$ cat src/rtl/bcd_cascade_counter.sv
// Multi-digit modulo-MODULUS up/down counter with clear, load, wrap pulses and sticky wrap flag.
// Latency: one falling edge of control_clock from sampled control to registered outputs.
// No backpressure: one step per enabled edge, priority clear > load > enable.
module bcd_cascade_counter #(
    parameter int DIGITS      = 2,
    parameter int MODULUS     = 10,
    parameter int DIGIT_WIDTH = 4
) (
    input  logic                          control_clock,
    input  logic                          control_counter_reset_n,
    input  logic                          control_counter_clear,
    input  logic                          control_counter_load,
    input  logic [DIGITS*DIGIT_WIDTH-1:0] load_value,
    input  logic                          control_counter_enable,
    input  logic                          control_counter_down,
    input  logic                          control_flag_clear,
    output logic [DIGITS*DIGIT_WIDTH-1:0] counter_output,
    output logic                          control_counter_overflow,
    output logic                          control_counter_underflow,
    output logic                          control_wrap_sticky,
    output logic                          control_load_error
);

    localparam int                   DW      = DIGIT_WIDTH;
    localparam int                   W       = DIGITS * DIGIT_WIDTH;
    localparam logic [DW-1:0]        MAX_DIG = DW'(MODULUS - 1);
    localparam logic [DW:0]          MOD_EXT = (DW + 1)'(MODULUS);

    logic [W-1:0]    count_q, count_d;
    logic            ovf_q, ovf_d;
    logic            unf_q, unf_d;
    logic            sticky_q, sticky_d;
    logic            lerr_q, lerr_d;

    // Ripple enables: digit i steps only when every lower digit is at its wrap point.
    logic [DIGITS:0] up_carry;
    logic [DIGITS:0] dn_borrow;
    logic [W-1:0]    count_up;
    logic [W-1:0]    count_dn;
    logic [W-1:0]    load_sane;
    logic [DIGITS-1:0] load_bad;

    assign up_carry[0]  = 1'b1;
    assign dn_borrow[0] = 1'b1;

    for (genvar i = 0; i < DIGITS; i++) begin : g_digit
        logic [DW-1:0] digit;
        logic [DW-1:0] digit_inc;
        logic [DW-1:0] digit_dec;
        logic [DW-1:0] load_field;

        assign digit      = count_q[i*DW +: DW];
        assign digit_inc  = (digit == MAX_DIG) ? '0 : digit + DW'(1);
        assign digit_dec  = (digit == '0) ? MAX_DIG : digit - DW'(1);

        assign up_carry[i+1]  = up_carry[i] & (digit == MAX_DIG);
        assign dn_borrow[i+1] = dn_borrow[i] & (digit == '0);

        assign count_up[i*DW +: DW] = up_carry[i]  ? digit_inc : digit;
        assign count_dn[i*DW +: DW] = dn_borrow[i] ? digit_dec : digit;

        // Out-of-range load digits are forced to zero so state stays in 0..MODULUS-1.
        assign load_field             = load_value[i*DW +: DW];
        assign load_bad[i]            = ({1'b0, load_field} >= MOD_EXT);
        assign load_sane[i*DW +: DW]  = load_bad[i] ? '0 : load_field;
    end

    always_comb begin
        count_d  = count_q;
        ovf_d    = 1'b0;
        unf_d    = 1'b0;
        lerr_d   = 1'b0;
        sticky_d = sticky_q;

        if (control_counter_clear) begin
            count_d = '0;
        end else if (control_counter_load) begin
            count_d = load_sane;
            lerr_d  = |load_bad;
        end else if (control_counter_enable) begin
            if (control_counter_down) begin
                count_d = count_dn;
                unf_d   = dn_borrow[DIGITS];
            end else begin
                count_d = count_up;
                ovf_d   = up_carry[DIGITS];
            end
        end

        // A wrap on the same edge as flag_clear keeps the flag set.
        if (ovf_d || unf_d) begin
            sticky_d = 1'b1;
        end else if (control_flag_clear) begin
            sticky_d = 1'b0;
        end
    end

    always_ff @(negedge control_clock or negedge control_counter_reset_n) begin
        if (!control_counter_reset_n) begin
            count_q  <= '0;
            ovf_q    <= 1'b0;
            unf_q    <= 1'b0;
            sticky_q <= 1'b0;
            lerr_q   <= 1'b0;
        end else begin
            count_q  <= count_d;
            ovf_q    <= ovf_d;
            unf_q    <= unf_d;
            sticky_q <= sticky_d;
            lerr_q   <= lerr_d;
        end
    end

    assign counter_output            = count_q;
    assign control_counter_overflow  = ovf_q;
    assign control_counter_underflow = unf_q;
    assign control_wrap_sticky       = sticky_q;
    assign control_load_error        = lerr_q;

endmodule

$ cat config.mk
export PLATFORM = asap7
export DESIGN_NAME = bcd_cascade_counter
export DESIGN_NICKNAME = d
export VERILOG_FILES = /design/src/rtl/bcd_cascade_counter.sv
export SDC_FILE = /design/constraint.sdc
export NUM_CORES = 1
export LEC_CHECK = 0
export BUFFER_PORTS_ARGS = -buffer_cell BUFx2_ASAP7_75t_R
export CORE_ASPECT_RATIO = 2
export CORE_MARGIN = 2.5
export CORE_UTILIZATION = 40
export CORNER = TC
export DETAILED_ROUTE_END_ITERATION = 16
export MAX_ROUTING_LAYER = M5
export PLACE_DENSITY = 0.68
export SLEW_MARGIN = 20
export SYNTH_ARGS = -nofsm -noshare
export SYNTH_HDL_FRONTEND = slang
export SYNTH_SLANG_ARGS = --single-unit
export TNS_END_PERCENT = 10
$ cat constraint.sdc
# times in ps, capacitances in fF
create_clock -name control_clock -period 565 [get_ports control_clock]
set_input_delay 84.75 -clock control_clock [delete_from_list [all_inputs] [get_ports control_clock]]
set_output_delay 84.75 -clock control_clock [all_outputs]
set_load 2 [all_outputs]
# [Yosys cells after proc, flatten, opt, wreduce, memory -nomap -nowiden]
# Index checks and enable logic that the tools add are counted.
[op_classes] n_addsub=4 n_lt_le_gt_ge=2 eq_ne=3 n_mux=24 n_bitwise=2 n_reduce_logical=8
[ops] cell="$mux 4" n=8
[ops] cell="$mux 8" n=4
[ops] cell="$mux 1" n=12
[ops] cell="$add 4x1->4 const B" n=2
[ops] cell="$eq 4x4->1 const B" n=2
[ops] cell="$ge 4x4->1 const B" n=2
[ops] cell="$logic_not 4->1" n=2
[ops] cell="$sub 4x1->4 const B" n=2
[ops] cell="$ne 4x3->1 const B" n=1
[ops] cell="$reduce_bool 4->1" n=1
[ops] cell="$reduce_and 3->1" n=1
[ops] cell="$reduce_bool 3->1" n=1
[ops] cell="$and 1x1->1" n=2
[ops] cell="$reduce_bool 2->1" n=1
[ops] cell="$reduce_or 2->1" n=1
[ops] cell="$logic_or 1x1->1" n=1
[totals] reg_bits=12 output_inout_bits=12 elab_cells=49

# [Longest topological paths before layout]
[depth] ltp_word=8 ltp_mapped=6

==> results by group <==
Global routing
  – First-pass GRT wire length: 528 um
  – Total GRT Usage: 4.24%
  – Grt ovf: 0
  – Largest net degree at the start of global routing: 13
  – Vias in the first global route: 1205

Detailed routing
  – ANT nets after route: 0
  – DR pass1 iterations: 3
  – DRC: 0
  – DR vias: 1247
  – DRC marker count from the first detailed-route iteration: 21
  – Average wire per standard cell: 1.49 um
  – DR vias/cell: 5.31
  – Post-Route WL: 351 um

Outcome
  – Status: completed

Logic synthesis
  – Post-Syn Area per Cell: 0.122 sq um
  – Yosys cell types: 32
  – Synth top cells by count: INVx1, DFFASRHQNx1, AO21x1
  – YS warnings: 1
  – Sequential-to-total area share from yosys stat: 30.5%
  – Count leader, synth: INVx1
  – Cell Area, Synth: 14.9 sq um
  – Post-synth top flop: DFFASRHQNx1
  – Synth Instances: 122
  – Flops & latches, synth: 12
  – Synth area leaders: DFFASRHQNx1, INVx1, AO21x1, OR3x1, AND2x2
  – Largest area contributor in the netlist: DFFASRHQNx1
  – Synth async-reset ratio: 100%
  – Post-synth top area share: 30.5%

CTS
  – CTS Hold Buffers Added: 0
  – Worst skew pair latency: 55 ps
  – Sink Count: 12
  – Setup Fix Bufs, Post-CTS: 0
  – H-tree Lvls: 1
  – CTS resizes: 0
  – Clock Path Buffers: 2
  – CTS tree: built
  – Clock transition at path regs: 11 ps
  – Cts bufs inserted: 3
  – Clk root buf: BUFx2

Floorplanning
  – Core area: 35.7 sq um
  – Die Ht: 13.6 um
  – Die ar.: 127 sq um
  – Initial Util: 41.7%
  – Chip Width: 9.32 um
  – Row cnt: 31
  – I/O Pins: 27

Final layout
  – Synth-to-Final Area Change: 32.2%
  – Fillers: 218
  – Share of layout cells above drive strength 1: 38.2%
  – Nets: 190
  – Fin area: 19.7 sq um
  – # diodes: 0

Placed design
  – GP Congestion: 0.561
  – IO buf count: 26
  – Dpl hpwl: 298 um
  – Area post-placement: 19.0 sq um

Worst setup path
  – Reg-to-reg setup timing slack: 305 ps
  – CP endpoint kind: primary output
  – Startpoint Class: flop
  – CP arrival: 470 ps
  – Setup CP Type: reg -> out
  – Worst-path fanout max: 6
  – Required arrival time at the worst endpoint: 480 ps

Power and ir drop
  – Power Density: 3770 nW/um^2
  – Lkg Pwr: 13.5 nW
  – Max VDD drop: 0.946 mV

STA
  – Worst Tran Pin Value: 57.4 ps
  – Final Max Tran Viols: 0
  – Final hold vios: 0
  – Setup TNS: 0 ps
  – Unrepaired setup endpoints after global routing: no
  – Final Skew: 4.23 ps
  – Final setup vio count: 0
  – Slew headroom: 82.1%

Min path
  – HP Class: reg -> reg

Job
  – Max-cap violations: 0
-- stage by stage --
| step | utilization, % | cells | setup slack, ps | hold WS, ps | power (mW) |
|---|---|---|---|---|---|
| detailed placement | 53.2 | 221 | 0.771 | 81.2 | 0.0560 |
| global placement | 53.2 | 221 | 1.34 | 80.3 | 0.0559 |
| CTS | 55.2 | 235 | 8.72 | 79.4 | 0.0745 |
| global route | 55.2 | 235 | 2.82 | 82.5 | 0.0783 |
| floorplan | - | 133 | 37.7 | 72.1 | 0.0494 |
| finish | 55.2 | 235 | 10.1 | 79.1 | 0.0742 |
-- where the power goes --
part,switching (mW),total [mW],internal (mW)
logic,0.0158,0.0307,0.0149
clock network,0.0146,0.0237,0.00905
registers,0.00125,0.0198,0.0185
-- cell families after synthesis --
group	after synthesis	share of synthesized area, %
buffers and inverters	31	12.4
xor gates and xnor gates	4	4.31
AOI/OAI and AO/OA	34	25.4
and+or+nand+nor	40	27.0
DFF	12	30.5
other	1	0.294
-- path summary, 6_finish.rpt --
kind,end,start,depth (start not counted)
worst min-delay path,control_counter_underflow$_DFF_NN0_,counter_output[7]$_DFFE_NN0P_,1
min in group asynchronous,control_counter_underflow$_DFF_NN0_,control_counter_reset_n,1
worst max register to register,counter_output[5]$_DFFE_NN0P_,counter_output[1]$_DFFE_NN0P_,6
worst min register to register,control_counter_underflow$_DFF_NN0_,counter_output[7]$_DFFE_NN0P_,1
worst max-delay path,counter_output[7],counter_output[7]$_DFFE_NN0P_,2
max in group asynchronous,counter_output[0]$_DFFE_NN0P_,control_counter_reset_n,1
-- cells in the final DEF, fill, tap and decap left out, drive strengths merged --
master	instances
AND2	7
AOI211	1
OR4	1
XNOR2	3
AO221	2
DFFASRHQN	12
AND5	2
NOR3	2
OA33	2
OA21	5
AND3	3
NOR2	7
INV	33
TIEHI	12
OA211	3
OR3	8
AND4	4
AO21	13
BUF	38
XOR2	1
NAND3	1
AO32	1
OR2	1
AOI21	5
NAND2	4
AO33	1
AOI22	1
-- flip-flops by register name, indices dropped and copies added, names as in the netlist --
name,count
control_counter_overflow,1
control_counter_underflow,1
control_load_error,1
control_wrap_sticky,1
counter_output,8
-- layout make-up --
class	count	area (sq um)	share of cell area, %
inverters	21	0.933	4.74
flip-flops and latches	12	4.55	23.1
repair buffers	35	2.68	13.6
tie cells	12	0.525	2.66
multi-input cells	78	8.46	42.9
clock buffers	3	0.219	1.11
clock inverters	12	0.525	2.66
well taps	62	1.81	9.18
-- critical path: stages, from the launching register on --
cell         delay, ps
DFFASRHQNx1         68
INVx1               33
BUFx2               31
-- metal layers --
| layer | part of all wire [%] | routed length [um] | GRT usage [%] | vias up |
|---|---|---|---|---|
| M7 | 0 | 0 | - | - |
| M6 | 0 | 0 | - | 0 |
| M5 | 6.3 | 22 | 2.12 | 0 |
| M4 | 13 | 45 | 2.16 | 19 |
| M3 | 52 | 181 | 7.19 | 62 |
| M2 | 29 | 102 | 4.49 | 658 |
| M1 | - | - | - | 508 |
(Power assumes the default switching activity.)
